`config.mk`:
```
export PLATFORM = asap7
export DESIGN_NAME = dcache_mshr_flat
export DESIGN_NICKNAME = d
export VERILOG_FILES = /design/src/rtl/dcache_mshr_if.sv /design/src/rtl/dcache_mshr.sv /design/src/flat_wrapper.sv
export SDC_FILE = /design/constraint.sdc
export NUM_CORES = 1
export LEC_CHECK = 0
export ABC_AREA = 1
export BUFFER_PORTS_ARGS = -buffer_cell BUFx2_ASAP7_75t_R
export CAP_MARGIN = 5
export CORE_MARGIN = 2
export CORE_UTILIZATION = 55
export CORNER = BC
export DETAILED_ROUTE_END_ITERATION = 8
export PLACE_DENSITY = 0.83
export SYNTH_ARGS = -nofsm -noshare
export SYNTH_HDL_FRONTEND = slang
export SYNTH_SLANG_ARGS = --single-unit
```
`constraint.sdc`:
```
# times in ps, capacitances in fF
create_clock -name clock -period 430 [get_ports clock]
set_clock_uncertainty 10 [all_clocks]
set_input_delay 21.5 -clock clock [delete_from_list [all_inputs] [get_ports clock]]
set_output_delay 21.5 -clock clock [all_outputs]
set_load 1 [all_outputs]
```
`src/rtl/dcache_mshr_if.sv`:
```
// LSQ request, memory bus, cache fill and completion signals of the miss-handling stage.
// The master side is the LSQ/memory/cache environment; the slave side is dcache_mshr.
interface dcache_mshr_if #(parameter int ID_W = 5);
  logic            req_valid;
  logic            req_is_store;
  logic [63:0]     req_addr;
  logic [63:0]     req_data;
  logic [ID_W-1:0] req_id;
  logic            req_ready;

  logic [1:0]      proc2mem_command;
  logic [63:0]     proc2mem_addr;
  logic [63:0]     proc2mem_data;
  logic [3:0]      mem2proc_response;
  logic [63:0]     mem2proc_data;
  logic [3:0]      mem2proc_tag;

  logic            wr_mem_en;
  logic [3:0]      wr_mem_idx;
  logic [8:0]      wr_mem_tag;
  logic [63:0]     wr_mem_data;

  logic            ld_done_valid;
  logic [ID_W-1:0] ld_done_id;
  logic [63:0]     ld_done_data;
  logic            st_done_valid;
  logic [ID_W-1:0] st_done_id;

  modport master (
    output req_valid, req_is_store, req_addr, req_data, req_id,
           mem2proc_response, mem2proc_data, mem2proc_tag,
    input  req_ready, proc2mem_command, proc2mem_addr, proc2mem_data,
           wr_mem_en, wr_mem_idx, wr_mem_tag, wr_mem_data,
           ld_done_valid, ld_done_id, ld_done_data, st_done_valid, st_done_id
  );

  modport slave (
    input  req_valid, req_is_store, req_addr, req_data, req_id,
           mem2proc_response, mem2proc_data, mem2proc_tag,
    output req_ready, proc2mem_command, proc2mem_addr, proc2mem_data,
           wr_mem_en, wr_mem_idx, wr_mem_tag, wr_mem_data,
           ld_done_valid, ld_done_id, ld_done_data, st_done_valid, st_done_id
  );
endinterface

```
`src/rtl/dcache_mshr.sv`:
```
// In-order miss/store issue to memory with out-of-order load returns; command one cycle after accept,
// completions one cycle after memory accept/return. LSQ is stalled while the next circular slot is busy.
module dcache_mshr #(
  parameter int N_ENTRIES = 4,
  parameter int ID_W      = 5
) (
  input logic           clock,
  input logic           reset,
  dcache_mshr_if.slave  bus
);
  localparam int PW = $clog2(N_ENTRIES);
  localparam logic [1:0] CMD_NONE  = 2'd0;
  localparam logic [1:0] CMD_LOAD  = 2'd1;
  localparam logic [1:0] CMD_STORE = 2'd2;

  typedef enum logic [1:0] {EMPTY = 2'd0, WAIT_ISSUE = 2'd1, WAIT_DATA = 2'd2} state_t;

  state_t          state    [N_ENTRIES];
  logic            is_store [N_ENTRIES];
  logic [63:0]     addr     [N_ENTRIES];
  logic [63:0]     data     [N_ENTRIES];
  logic [ID_W-1:0] id       [N_ENTRIES];
  logic [3:0]      mem_tag  [N_ENTRIES];

  logic [PW-1:0]   alloc_ptr;
  logic [PW-1:0]   issue_ptr;
  logic            issue_vld;
  logic            issue_fire;
  logic            ret_hit;
  logic [PW-1:0]   ret_idx;

  logic            wr_mem_en_q;
  logic [3:0]      wr_mem_idx_q;
  logic [8:0]      wr_mem_tag_q;
  logic [63:0]     wr_mem_data_q;
  logic            ld_done_valid_q;
  logic [ID_W-1:0] ld_done_id_q;
  logic            st_done_valid_q;
  logic [ID_W-1:0] st_done_id_q;

  // Memory never reuses a live tag, so at most one entry can match.
  always_comb begin
    ret_hit = 1'b0;
    ret_idx = '0;
    for (int i = 0; i < N_ENTRIES; i++) begin
      if (state[i] == WAIT_DATA && bus.mem2proc_tag != 4'd0 && mem_tag[i] == bus.mem2proc_tag) begin
        ret_hit = 1'b1;
        ret_idx = PW'(i);
      end
    end
  end

  assign bus.req_ready        = (state[alloc_ptr] == EMPTY);
  assign issue_vld            = (state[issue_ptr] == WAIT_ISSUE);
  assign issue_fire           = issue_vld && (bus.mem2proc_response != 4'd0);
  assign bus.proc2mem_command = issue_vld ? (is_store[issue_ptr] ? CMD_STORE : CMD_LOAD) : CMD_NONE;
  assign bus.proc2mem_addr    = issue_vld ? (addr[issue_ptr] & ~64'h7) : 64'd0;
  assign bus.proc2mem_data    = issue_vld ? data[issue_ptr] : 64'd0;

  always_ff @(posedge clock) begin
    if (reset) begin
      for (int i = 0; i < N_ENTRIES; i++) state[i] <= EMPTY;
      alloc_ptr       <= '0;
      issue_ptr       <= '0;
      wr_mem_en_q     <= 1'b0;
      wr_mem_idx_q    <= '0;
      wr_mem_tag_q    <= '0;
      wr_mem_data_q   <= '0;
      ld_done_valid_q <= 1'b0;
      ld_done_id_q    <= '0;
      st_done_valid_q <= 1'b0;
      st_done_id_q    <= '0;
    end else begin
      wr_mem_en_q     <= 1'b0;
      ld_done_valid_q <= 1'b0;
      st_done_valid_q <= 1'b0;

      if (bus.req_valid && bus.req_ready) begin
        state[alloc_ptr]    <= WAIT_ISSUE;
        is_store[alloc_ptr] <= bus.req_is_store;
        addr[alloc_ptr]     <= bus.req_addr;
        data[alloc_ptr]     <= bus.req_data;
        id[alloc_ptr]       <= bus.req_id;
        alloc_ptr           <= alloc_ptr + 1'b1;
      end

      // Stores retire as soon as memory accepts them; loads wait for their tag.
      if (issue_fire) begin
        issue_ptr <= issue_ptr + 1'b1;
        if (is_store[issue_ptr]) begin
          state[issue_ptr] <= EMPTY;
          st_done_valid_q  <= 1'b1;
          st_done_id_q     <= id[issue_ptr];
        end else begin
          state[issue_ptr]   <= WAIT_DATA;
          mem_tag[issue_ptr] <= bus.mem2proc_response;
        end
      end

      if (ret_hit) begin
        state[ret_idx]  <= EMPTY;
        wr_mem_en_q     <= 1'b1;
        wr_mem_idx_q    <= addr[ret_idx][6:3];
        wr_mem_tag_q    <= addr[ret_idx][15:7];
        wr_mem_data_q   <= bus.mem2proc_data;
        ld_done_valid_q <= 1'b1;
        ld_done_id_q    <= id[ret_idx];
      end
    end
  end

  assign bus.wr_mem_en     = wr_mem_en_q;
  assign bus.wr_mem_idx    = wr_mem_idx_q;
  assign bus.wr_mem_tag    = wr_mem_tag_q;
  assign bus.wr_mem_data   = wr_mem_data_q;
  assign bus.ld_done_valid = ld_done_valid_q;
  assign bus.ld_done_id    = ld_done_id_q;
  assign bus.ld_done_data  = wr_mem_data_q;
  assign bus.st_done_valid = st_done_valid_q;
  assign bus.st_done_id    = st_done_id_q;
endmodule

```
`src/flat_wrapper.sv`:
```
// flat-port wrapper written by rule: the top's interface ports become plain ports
module dcache_mshr_flat 
#(
  parameter int N_ENTRIES = 4,
  parameter int ID_W      = 5
)
  (clock, reset, bus_req_valid, bus_req_is_store, bus_req_addr, bus_req_data, bus_req_id, bus_mem2proc_response, bus_mem2proc_data, bus_mem2proc_tag, bus_req_ready, bus_proc2mem_command, bus_proc2mem_addr, bus_proc2mem_data, bus_wr_mem_en, bus_wr_mem_idx, bus_wr_mem_tag, bus_wr_mem_data, bus_ld_done_valid, bus_ld_done_id, bus_ld_done_data, bus_st_done_valid, bus_st_done_id);
  dcache_mshr_if #(.ID_W(ID_W)) bus_i ();
  input logic clock;
  input logic reset;
  input wire logic [$bits(bus_i.req_valid)-1:0] bus_req_valid;
  input wire logic [$bits(bus_i.req_is_store)-1:0] bus_req_is_store;
  input wire logic [$bits(bus_i.req_addr)-1:0] bus_req_addr;
  input wire logic [$bits(bus_i.req_data)-1:0] bus_req_data;
  input wire logic [$bits(bus_i.req_id)-1:0] bus_req_id;
  input wire logic [$bits(bus_i.mem2proc_response)-1:0] bus_mem2proc_response;
  input wire logic [$bits(bus_i.mem2proc_data)-1:0] bus_mem2proc_data;
  input wire logic [$bits(bus_i.mem2proc_tag)-1:0] bus_mem2proc_tag;
  output wire logic [$bits(bus_i.req_ready)-1:0] bus_req_ready;
  output wire logic [$bits(bus_i.proc2mem_command)-1:0] bus_proc2mem_command;
  output wire logic [$bits(bus_i.proc2mem_addr)-1:0] bus_proc2mem_addr;
  output wire logic [$bits(bus_i.proc2mem_data)-1:0] bus_proc2mem_data;
  output wire logic [$bits(bus_i.wr_mem_en)-1:0] bus_wr_mem_en;
  output wire logic [$bits(bus_i.wr_mem_idx)-1:0] bus_wr_mem_idx;
  output wire logic [$bits(bus_i.wr_mem_tag)-1:0] bus_wr_mem_tag;
  output wire logic [$bits(bus_i.wr_mem_data)-1:0] bus_wr_mem_data;
  output wire logic [$bits(bus_i.ld_done_valid)-1:0] bus_ld_done_valid;
  output wire logic [$bits(bus_i.ld_done_id)-1:0] bus_ld_done_id;
  output wire logic [$bits(bus_i.ld_done_data)-1:0] bus_ld_done_data;
  output wire logic [$bits(bus_i.st_done_valid)-1:0] bus_st_done_valid;
  output wire logic [$bits(bus_i.st_done_id)-1:0] bus_st_done_id;
  assign bus_i.req_valid = bus_req_valid;
  assign bus_i.req_is_store = bus_req_is_store;
  assign bus_i.req_addr = bus_req_addr;
  assign bus_i.req_data = bus_req_data;
  assign bus_i.req_id = bus_req_id;
  assign bus_i.mem2proc_response = bus_mem2proc_response;
  assign bus_i.mem2proc_data = bus_mem2proc_data;
  assign bus_i.mem2proc_tag = bus_mem2proc_tag;
  assign bus_req_ready = bus_i.req_ready;
  assign bus_proc2mem_command = bus_i.proc2mem_command;
  assign bus_proc2mem_addr = bus_i.proc2mem_addr;
  assign bus_proc2mem_data = bus_i.proc2mem_data;
  assign bus_wr_mem_en = bus_i.wr_mem_en;
  assign bus_wr_mem_idx = bus_i.wr_mem_idx;
  assign bus_wr_mem_tag = bus_i.wr_mem_tag;
  assign bus_wr_mem_data = bus_i.wr_mem_data;
  assign bus_ld_done_valid = bus_i.ld_done_valid;
  assign bus_ld_done_id = bus_i.ld_done_id;
  assign bus_ld_done_data = bus_i.ld_done_data;
  assign bus_st_done_valid = bus_i.st_done_valid;
  assign bus_st_done_id = bus_i.st_done_id;
  dcache_mshr #(.N_ENTRIES(N_ENTRIES), .ID_W(ID_W)) u_core (.clock(clock), .reset(reset), .bus(bus_i));
endmodule
```
# Word level (Yosys, flattened, before mapping)

Memories as Yosys holds them, arrays and structs flattened. A register that Yosys moved wholly into a read port is not among the register bits.
Cells that the tools add are included.

Bitwise logic cells: 1
Equal/unequal tests: 9
Multiplexer cells: 47
Reduce and logical (&&, ||, !) cells: 17
Add/sub/neg operators: 2

Operator list:

| kind                                                                  | count |
|---|---|
| 64-bit two-way mux                                                    | 2 |
| 2-bit two-way mux                                                     | 21 |
| 1-bit two-way mux                                                     | 24 |
| 4-bit equality test                                                   | 4 |
| 1-bit logical AND                                                     | 10 |
| 2-bit equality test, second input constant                            | 4 |
| 4-bit nonzero test                                                    | 2 |
| 2-bit OR reduction                                                    | 3 |
| 2-bit by 1-bit adder with 2-bit output, second input constant         | 2 |
| 2-bit by 1-bit equality test with 1-bit output, second input constant | 1 |
| 2-bit zero test                                                       | 1 |
| 2-bit AND reduction                                                   | 1 |
| 1-bit OR                                                              | 1 |

Memories kept: 6
Logic and storage cells: 87
Output and inout bits: 285
RAM bits: 560
Register bits after elaboration: 70

Memories:

| memory          | words | width | read ports | clocked after memory_dff | wr ports | RTL line          | source |
|---|---|---|---|---|---|---|---|
| u_core.addr     | 4     | 64    | 2          | 2                        | 1        | dcache_mshr.sv:20 | `logic [63:0] addr [N_ENTRIES];` |
| u_core.data     | 4     | 64    | 1          | 1                        | 1        | dcache_mshr.sv:21 | `logic [63:0] data [N_ENTRIES];` |
| u_core.id       | 4     | 5     | 2          | 2                        | 1        | dcache_mshr.sv:22 | `logic [ID_W-1:0] id [N_ENTRIES];` |
| u_core.mem_tag  | 4     | 4     | 4          | 0                        | 1        | dcache_mshr.sv:23 | `logic [3:0] mem_tag [N_ENTRIES];` |
| u_core.state    | 4     | 2     | 6          | 2                        | 4        | dcache_mshr.sv:18 | `state_t state [N_ENTRIES];` |
| u_core.is_store | 4     | 1     | 1          | 1                        | 1        | dcache_mshr.sv:19 | `logic is_store [N_ENTRIES];` |

# Depth between registers and ports, before layout

Gate-level depths: netlist of the first run.
An unclocked memory read counts as a cell.

Depth after elaboration: 13
Gate-level depth with buffers: 11

# Worst setup path before layout of the first run

Ideal clock, no wire load.

Path type: reg2reg
Start: reg (tool-made name)
End: mem u_core.addr[3][10]
Buffers on the path: 2
Data arrival time: 205.9 ps
Stages on the path, launching flop included: 10
Slack: 198.9 ps
Path through: DFFHQNx1 INVx1 AND3x2 NOR3x2 NOR3x1 NAND2x1 BUFx3 BUFx2 OA21x2 NOR2x1

RTL lines:

| item      | RTL line |
|---|---|
| to (decl) | dcache_mshr.sv:20 |

==> impl_metrics.json, run 1 <==
{
  "status": "finished with violations",
  "violations": "negative hold slack, max-slew violations, negative setup slack",
  "areaGrowthSynthToFinish_pct": 24.0,
  "hold_viol_final": 2,
  "critical-path-top-cell-by-count": "OA21x2",
  "tritoncts.num_buffers": 34,
  "cp_slowest_cell": "DFFHQNx3",
  "fraction_of_the_mapped_netlist_area_in_simple_logic_gates": 0.156,
  "end_kind": "output pin",
  "biggest_area_contributors_in_the_synthesized_netlist": "DFFHQNx1, OA21x2, OAI21x1",
  "multiInputGateArea_um2": 237,
  "detail-route-antenna-nets": 0,
  "via_density_per_instance": 7.36,
  "design.portCount": 494,
  "count_of_antenna_diodes_in_the_layout": 0,
  "drtIter0Drc": 729,
  "synth_cell_types": 32,
  "fin_ws_ps": -11.4,
  "relSlewSlack": -0.432,
  "area.sequential_um2": 188,
  "layout_worst_path_cycle_share": 1.03,
  "cts_max_level": 2,
  "first_pass_drt_iterations": 5,
  "detail_route.drc_violations": 0,
  "crit_path_max_incr_delay_ps": 70,
  "post_layout_total_power_mw": 11.7,
  "crit_path_cell_trace": "INVx3, BUFx6f, OA21x2, OA21x2, OA21x2, BUFx2",
  "worst_ep_required_time_ps": 399,
  "report.final.slew_viol_count": 128,
  "grtUsageTotal": 0.134,
  "worst_path_dominant_cell_family": "compound AO/OA/AOI/OAI gates",
  "detailed_place_hpwl_mm": 7.10,
  "design.core.area_um2": 855,
  "setup_repair_after_global_routing_missed_its_margin": "no",
  "wl_cell_um": 2.48,
  "static-leakage-power_nw": 367,
  "critical_path_buf_inv_count": 3,
  "final_common_cell": "BUFx2",
  "largest_net_degree_at_the_start_of_global_routing": 133,
  "cts.repair_timing.setup_buffer_count": 0,
  "worst_ir_drop_vdd_mv": 7.08,
  "max_slew.worst_pin.slew_ps": 458,
  "most-common-layout-cells": "BUFx2, DFFHQNx1, INVx1",
  "maxClockFrequency_mhz": 2270,
  "finish.cell_count_without_fillers": 5414,
  "floorplan.initialDensity": 0.556,
  "worstPathMaxFanout": 129,
  "die_area_mm2": 0.00112,
  "synth_xor_area_frac": 0.00540,
  "synth_area_leader": "DFFHQNx1",
  "worst_skew_pair_later_pin_latency_ps": 73,
  "yosys.area_share.adder": 0,
  "final_nets": 5329,
  "hold_slack_ps": -4.37,
  "synthDominantCellAreaShare": 0.396,
  "cts.sinks": 645,
  "std_cell_rows": 108,
  "min_path_type": "in -> reg",
  "worstPathArrival_ps": 410,
  "post_synth_design_cell_area_um2": 475,
  "synth_comb_area_leader": "compound AO/OA/AOI/OAI gates",
  "finalInstanceArea_um2": 589,
  "synth.avg_cell_area_um2": 0.123,
  "place_inst": 4336,
  "synth.ff_latch_count": 645,
  "drt-total-wl_mm": 13.4,
  "timing.final.crit_period_ps": 441,
  "max_cap_viol": 0,
  "place.port_buffers": 487,
  "dpl-instance-area_um2": 499,
  "wire_length_of_the_first_global_routing_pass_mm": 19.5,
  "die_w_um": 33.4,
  "clockBufferDepth": 3,
  "worstSetupPathType": "reg -> out",
  "die_y_um": 33.4,
  "seq_area_frac_synth": 0.396,
  "tritoncts": "done",
  "synthesis.instances": 3871,
  "cts-root-buf": "BUFx8",
  "drive_gt1_frac": 0.426,
  "hold_start": "reset",
  "report.final.setup_viol": 24,
  "globalplace.congestion": 0.563,
  "timing.critical_path.from_type": "register",
  "grt_overflow_total": 0,
  "clk_pin_slew_worst_paths_ps": 17,
  "first_global_vias": 35464,
  "cellPowerDensity_mw_per_mm2": 19800,
  "area_fraction_in_compound_gates_after_synthesis": 0.335,
  "ys_warn_count": 1,
  "routed-via-count": 39825,
  "fillers": 3367
}
## synthesized netlist by cell type (all sizes together)
cell / number
NAND2: 462
OR3: 13
AND4: 2
DFFHQN: 645
BUF: 363
TIELO: 1
NOR2: 177
AOI21: 274
OAI22: 7
INV: 530
XOR2: 6
OAI21: 438
AND3: 149
OR4: 1
XNOR2: 10
AO21: 254
AOI221: 5
NOR3: 5
NAND3: 10
AOI211: 1
AND2: 9
OA21: 509
## worst register-to-register path, stage delays in order, from the launching register on
cell,delay [ps]
DFFHQNx1,47
INVx1,10
AND3x2,25
NOR3x2,13
NOR2x2,13
NAND2x2,10
NOR2x2,39
NAND2x2,20
BUFx6f,23
NAND2x1,147
OAI21x1,13
BUFx2,22
## cell families after synthesis
family,count (synthesis)
flops,645
xor+xnor,16
buf+inv,893
compound gates,1488
other cells,1
simple gates,828
## cell type report
type,count,area share
Tie cell,3,0.000223
Clock buffer,54,0.0240
Multi-Input combinational cell,2332,0.401
Timing Repair Buffer,1574,0.201
Inverter,530,0.0395
Clock inverter,5,0.00114
Tap cell,271,0.0134
Sequential cell,645,0.319
## flip-flops by register name (all words and copies together), names as in the netlist, 5 cells and up, named ones only
register	count
u_core.state	8
u_core.bus.ld_done_data	64
u_core.mem_tag	16
u_core.addr	244
u_core.data	256
u_core.id	20
u_core.bus.st_done_id	5
u_core.bus.ld_done_id	5
u_core.bus.wr_mem_tag	9
## metal layers
metal / GRT usage / wire length, um / part of all wire / up-vias
M1: - / - / - / 14922
M2: 0.291 / 4160 / 0.31 / 21097
M7: 0 / 5 / 0.00037 / -
M6: 0 / 4 / 0.00030 / 2
M3: 0.286 / 6790 / 0.51 / 3358
M4: 0.0417 / 1910 / 0.14 / 440
M5: 0.0305 / 547 / 0.041 / 6
## stage by stage
step / hold slack (ps) / worst slack (ps) / utilization / TNS [ps]
after floorplan: 14.6 / 199 / - / 0
after global placement: 26.0 / 97.6 / 0.584 / 0
after detailed placement: 26.4 / 93.9 / 0.584 / 0
after CTS: -41.4 / 36.2 / 0.676 / 0
after global routing: -3.36 / 1.39 / 0.689 / 0
final: -4.37 / -11.4 / 0.689 / -133
## power by group
| part | total, mW | internal, mW | switching [mW] |
|---|---|---|---|
| Sequential | 4.42 | 3.93 | 0.486 |
| Combinational | 5.50 | 2.71 | 2.79 |
| Clock | 1.74 | 0.923 | 0.816 |
## what timing repair did
item,CTS,global route
endpoints found under the setup margin,0,5
gates resized for setup,0,2
hold endpoints to repair,613,141
hold buffers,880,135
## path summary, 6_finish.rpt
kind,endpoint,slack [ps],cells past startpoint
worst max-delay path,bus_proc2mem_addr[43],-11,6
worst min-delay path,u_core.addr[3][62]$_DFFE_PP_,-4,4
worst min register to register,u_core.mem_tag[3][3]$_DFFE_PP_,35,2
worst max register to register,u_core.addr[2][4]$_DFFE_PP_,31,11
Note: power is estimated with default switching activity, not from simulation.
==> inputs of run 2 (changes only) <==
CORE_MARGIN = 1   (was 2)
MAX_ROUTING_LAYER = M5   (was default)
==> run 2 against run 1 <==
  * The run ends with negative hold slack, negative setup slack unresolved
  * Sequential power hardly changed
  * Sequential cell count is the same
  * Worst hold slack better by 2.6 ps
  * Largest cell class unchanged
==> impl_metrics.json, run 2 (synthesized netlist as in run 1, its figures left out) <==
{
  "cts.sinks": 645,
  "report.final.setup_viol": 18,
  "static-leakage-power_nw": 366,
  "setup_repair_after_global_routing_missed_its_margin": "no",
  "largest_register": "u_core.data",
  "post_layout_total_power_mw": 11.6,
  "hold_slack_ps": -1.81,
  "end_kind": "output pin",
  "largest_net_degree_at_the_start_of_global_routing": 133,
  "relSlewSlack": 0.0245,
  "design.core.area_um2": 855,
  "worst_ir_drop_vdd_mv": 6.41,
  "tritoncts.num_buffers": 35,
  "layout_worst_path_cycle_share": 1.06,
  "cp_slowest_cell": "DFFHQNx3",
  "status": "finished with violations",
  "worstPathArrival_ps": 423,
  "report.final.slew_viol_count": 0,
  "worst_ep_required_time_ps": 399,
  "worst_path_dominant_cell_family": "buffers and inverters",
  "violations": "negative hold slack, negative setup slack",
  "detail_route.drc_violations": 0,
  "wl_cell_um": 2.42,
  "flop_to_flop_setup_slack_ps": 37,
  "die_y_um": 31.4,
  "worst_skew_pair_later_pin_latency_ps": 72,
  "areaGrowthSynthToFinish_pct": 23.9,
  "grtUsageTotal": 0.192,
  "finalInstanceArea_um2": 589,
  "drtIter0Drc": 765,
  "globalplace.congestion": 0.605,
  "via_density_per_instance": 7.35,
  "die_area_um2": 986,
  "clockBufferDepth": 3,
  "cts_hold_repair.buffers": 880,
  "first_pass_drt_iterations": 4,
  "hold_viol_final": 2,
  "cellPowerDensity_mw_per_mm2": 19800,
  "post_cts.resized_instances": 0,
  "final_nets": 5330,
  "design.portCount": 494,
  "largest_reg_flops": 256,
  "max_cap_viol": 0,
  "fin_ws_ps": -24.9,
  "tritoncts": "done",
  "grt_overflow_total": 0,
  "std_cell_rows": 108,
  "max_slew.worst_pin.slew_ps": 312,
  "place.port_buffers": 487,
  "detail-route-antenna-nets": 0,
  "critical-path-top-cell-by-count": "OA21x2",
  "wire_length_of_the_first_global_routing_pass_mm": 19.2,
  "min_path_type": "in -> reg",
  "worstSetupPathType": "reg -> out",
  "drive_gt1_frac": 0.426,
  "final_core_area_utilization": 0.689,
  "timing.final.crit_period_ps": 455,
  "cts.repair_timing.setup_buffer_count": 0,
  "maxClockFrequency_mhz": 2200,
  "worstPathMaxFanout": 78,
  "cts_max_level": 2,
  "count_of_antenna_diodes_in_the_layout": 0,
  "first_global_vias": 35770,
  "crit_path_max_incr_delay_ps": 78,
  "place_inst": 4337,
  "routed-via-count": 39793,
  "cts-root-buf": "BUFx8",
  "drt-total-wl_mm": 13.1,
  "timing.critical_path.from_type": "register",
  "floorplan.initialDensity": 0.556,
  "final_common_cell": "BUFx2",
  "finish.cell_count_without_fillers": 5413,
  "detailed_place_hpwl_mm": 6.70,
  "crit_path_cell_trace": "BUFx6f, BUFx16f, OA21x2, OA21x2, BUFx2",
  "die_w_um": 31.4,
  "clk_pin_slew_worst_paths_ps": 14,
  "dpl-instance-area_um2": 499,
  "critical_path_buf_inv_count": 3,
  "most-common-layout-cells": "BUFx2, DFFHQNx1, INVx1"
}
run 2: metal layers:
layer | routed length, um | GRT usage | part of all wire
M2 | 4100 | 0.323 | 0.31
M3 | 6760 | 0.322 | 0.52
M4 | 1710 | 0.0372 | 0.13
M5 | 535 | 0.0325 | 0.041
M6 | 0 | - | 0
M7 | 0 | - | 0
run 2: worst paths after layout:
path,to,start,cells past startpoint
setup / recovery,bus_proc2mem_addr[38],register,5
hold / removal,u_core.addr[3][59]$_DFFE_PP_,reset,3
setup reg to reg,u_core.addr[2][48]$_DFFE_PP_,u_core.state[3][1]$_SDFFE_PP0P_,11
hold reg to reg,u_core.mem_tag[3][2]$_DFFE_PP_,u_core.mem_tag[3][2]$_DFFE_PP_,2
run 2: final cells by class:
class | count | area, um2
Clock buffer | 53 | 14.0
Inverter | 530 | 23.3
Tie cell | 3 | 0.131
Multi-Input combinational cell | 2332 | 237
Clock inverter | 5 | 0.525
Tap cell | 271 | 7.90
Sequential cell | 645 | 188
Timing Repair Buffer | 1574 | 118
Fill cell | 3380 | 266
run 2: where the power goes:
group | internal (mW) | switching [mW] | leakage [nW]
clock | 0.916 | 0.817 | 14.2
sequential | 3.93 | 0.491 | 97.0
combinational | 2.71 | 2.78 | 255
total | 7.56 | 4.08 | 366
run 2: through the flow:
step                hold WS (ps)  setup WS, ps  TNS, ps
floorplan                   14.6           199        0
global placement            26.0          81.8        0
detailed placement          26.6          82.1        0
CTS                        -41.0          34.3        0
global route               -4.56          15.1        0
finish                     -1.81         -24.9     -287
run 2: worst min-delay path, delay by kind of cell:
family / cells / cell delay (ps)
buffers and inverters: 1 / 30
AO/OA/AOI/OAI: 1 / 27
AND/OR/NAND/NOR: 1 / 7
==> inputs of run 3 (changes only) <==
CELL_PAD_IN_SITES_DETAIL_PLACEMENT = 1   (was default)
CELL_PAD_IN_SITES_GLOBAL_PLACEMENT = 1   (was default)
CORE_UTILIZATION = 46   (was 55)
PLACE_DENSITY = 0.87   (was 0.83)
clock period = 440 ps   (was 430 ps; I/O delays follow)
==> run 3 against run 2 <==
  * The run ends with max-slew violations, negative setup slack unresolved
  * Via count up 5.8%
  * Highest routed layer unchanged
  * Sequential cell count did not move
  * Cell count up 1.3%
  * Critical endpoint is now bus_proc2mem_addr[40]
  * Die area increased by 18%
  * Worst setup slack got worse by 10 ps
  * Largest cell class unchanged
  * Combinational power increased by 2%
==> impl_metrics.json, run 3 (synthesized netlist as in run 1, its figures left out) <==
{
  "final_common_cell": "BUFx2",
  "cellPowerDensity_mw_per_mm2": 19800,
  "flop_to_flop_setup_slack_ps": 17,
  "timing.critical_path.from_type": "register",
  "largest_net_degree_at_the_start_of_global_routing": 133,
  "ff2ff_path_depth": 10,
  "areaGrowthSynthToFinish_pct": 24.8,
  "m4WireLength_mm": 1.87,
  "maxClockFrequency_mhz": 2100,
  "cts-root-buf": "BUFx8",
  "worstPathArrival_ps": 443,
  "die_w_um": 34.1,
  "p_switching_mw": 4.32,
  "cts_max_level": 2,
  "design.core.area_mm2": 0.00102,
  "min_path_type": "in -> reg",
  "drtIter0Drc": 654,
  "worst_skew_pair_later_pin_latency_ps": 76,
  "grt_overflow_total": 0,
  "m3_wirelength_mm": 9.43,
  "most-common-layout-cells": "BUFx2, DFFHQNx1, INVx1",
  "report.final.setup_viol": 38,
  "report.final.slew_viol_count": 180,
  "combPwrFrac": 0.477,
  "hold_viol_final": 0,
  "max_cap_viol": 0,
  "clk_pin_slew_worst_paths_ps": 17,
  "worstPathMaxFanout": 91,
  "die_area_mm2": 0.00117,
  "power.share.clock": 0.150,
  "first_pass_drt_iterations": 6,
  "final_core_area_utilization": 0.580,
  "worst_path_dominant_cell_family": "buffers and inverters",
  "timing.final.crit_period_ps": 475,
  "wire_length_of_the_first_global_routing_pass_mm": 23.1,
  "layout_worst_path_cycle_share": 1.08,
  "wl_m2_mm": 5.33,
  "worst_ir_drop_vdd_mv": 6.78,
  "routed-via-count": 42105,
  "static-leakage-power_nw": 368,
  "drive_gt1_frac": 0.431,
  "r2r_start": "u_core.state[3][1]$_SDFFE_PP0P_",
  "critical_path_buf_inv_count": 3,
  "final_nets": 5374,
  "largest_register": "u_core.data",
  "drt-total-wl_mm": 17.3,
  "cts_hold_repair.buffers": 887,
  "power_switching_share": 0.368,
  "tritoncts": "done",
  "detail_route.drc_violations": 0,
  "std_cell_rows": 118,
  "largest_reg_flops": 256,
  "detail-route-antenna-nets": 0,
  "wl_cell_um": 3.16,
  "cp_slowest_cell": "OA21x2",
  "internal-power_mw": 7.41,
  "die_y_um": 34.1,
  "clockBufferDepth": 3,
  "post-place-ws_ps": 86.2,
  "count_of_antenna_diodes_in_the_layout": 0,
  "place.port_buffers": 487,
  "end_kind": "output pin",
  "detailed_place_hpwl_mm": 7.37,
  "design.portCount": 494,
  "worst_hold_path.num_cells": 7,
  "crit_path_cell_trace": "BUFx3, BUFx6f, OA21x2, OA21x2, BUFx2",
  "first_global_vias": 38654,
  "critical-path-top-cell-by-count": "OA21x2",
  "violations": "max-slew violations, negative setup slack",
  "globalplace.congestion": 0.584,
  "cts.sinks": 645,
  "status": "finished with violations",
  "worstSetupPathType": "reg -> out",
  "hold_start": "bus_mem2proc_response[3]",
  "post_cts.resized_instances": 0,
  "crit_path_max_incr_delay_ps": 64,
  "hold_path_end": "u_core.mem_tag[0][3]$_DFFE_PP_",
  "worst_ep_required_time_ps": 408,
  "grtUsageTotal": 0.205,
  "power.sequential.fraction": 0.373,
  "rr_endpoint": "u_core.data[2][55]$_DFFE_PP_",
  "via_density_per_instance": 7.67,
  "floorplan.initialDensity": 0.465,
  "max_slew.worst_pin.slew_ps": 440,
  "fin_ws_ps": -35.3,
  "relSlewSlack": -0.376,
  "tritoncts.num_buffers": 36,
  "cts.repair_timing.setup_buffer_count": 0
}
## run 3: area by class of cell
class                   instances  area (um2)
tie cells                       3       0.131
clock inverters                 6       0.729
flip-flops and latches        645         188
inverters                     530        23.3
clock buffers                  57        14.4
fillers                      7590         429
well taps                     296        8.63
repair buffers               1617         121
multi-input cells            2332         237
## run 3: per-layer routing
metal | vias up | GRT usage | part of all wire
M7 | - | - | 0
M6 | 0 | - | 0
M5 | 0 | 0.0396 | 0.040
M4 | 521 | 0.0345 | 0.11
M3 | 3264 | 0.363 | 0.54
M2 | 23306 | 0.321 | 0.31
M1 | 15014 | - | -
## run 3: how the worst max path moves through the flow
stage	startpoint	to	cells past startpoint
5_1_grt	register	bus_proc2mem_addr[39]	7
3_3_place_gp	register	u_core.mem_tag[0][2]$_DFFE_PP_	8
3_5_place_dp	register	u_core.mem_tag[2][1]$_DFFE_PP_	8
6_report	register	bus_proc2mem_addr[40]	5
4_1_cts	register	bus_proc2mem_addr[39]	7
2_1_floorplan	register	u_core.addr[3][10]$_DFFE_PP_	9
## run 3: power groups by stage
| stage | clock network (mW) | registers, mW | logic (mW) |
|---|---|---|---|
| 6_report | 1.77 | 4.37 | 5.60 |
| 5_1_grt | 1.81 | 4.40 | 5.76 |
| 4_1_cts | 1.74 | 4.31 | 5.21 |
| 3_5_place_dp | 0 | 4.39 | 4.85 |
| 3_3_place_gp | 0 | 4.37 | 4.79 |
| 2_1_floorplan | 0 | 4.33 | 4.21 |
## run 3: tightest hold or removal path, cell delays in order
cell     delay, ps
BUFx2           10
BUFx2           12
BUFx2           12
BUFx2           13
INVx1           10
OR3x1           14
NAND2x1          6
## run 3: metrics by stage
| stage | cells | power (mW) | hold slack, ps | TNS [ps] | cell area [um2] |
|---|---|---|---|---|---|
| floorplan | 3873 | 8.54 | 15.1 | 0 | 475 |
| global placement | 4362 | 9.16 | 26.2 | 0 | 500 |
| detailed placement | 4362 | 9.24 | 26.4 | 0 | 500 |
| CTS | 5312 | 11.3 | -44.5 | 0 | 580 |
| global route | 5486 | 12.0 | -1.59 | -20.5 | 593 |
| finish | 5486 | 11.7 | 1.21 | -790 | 593 |
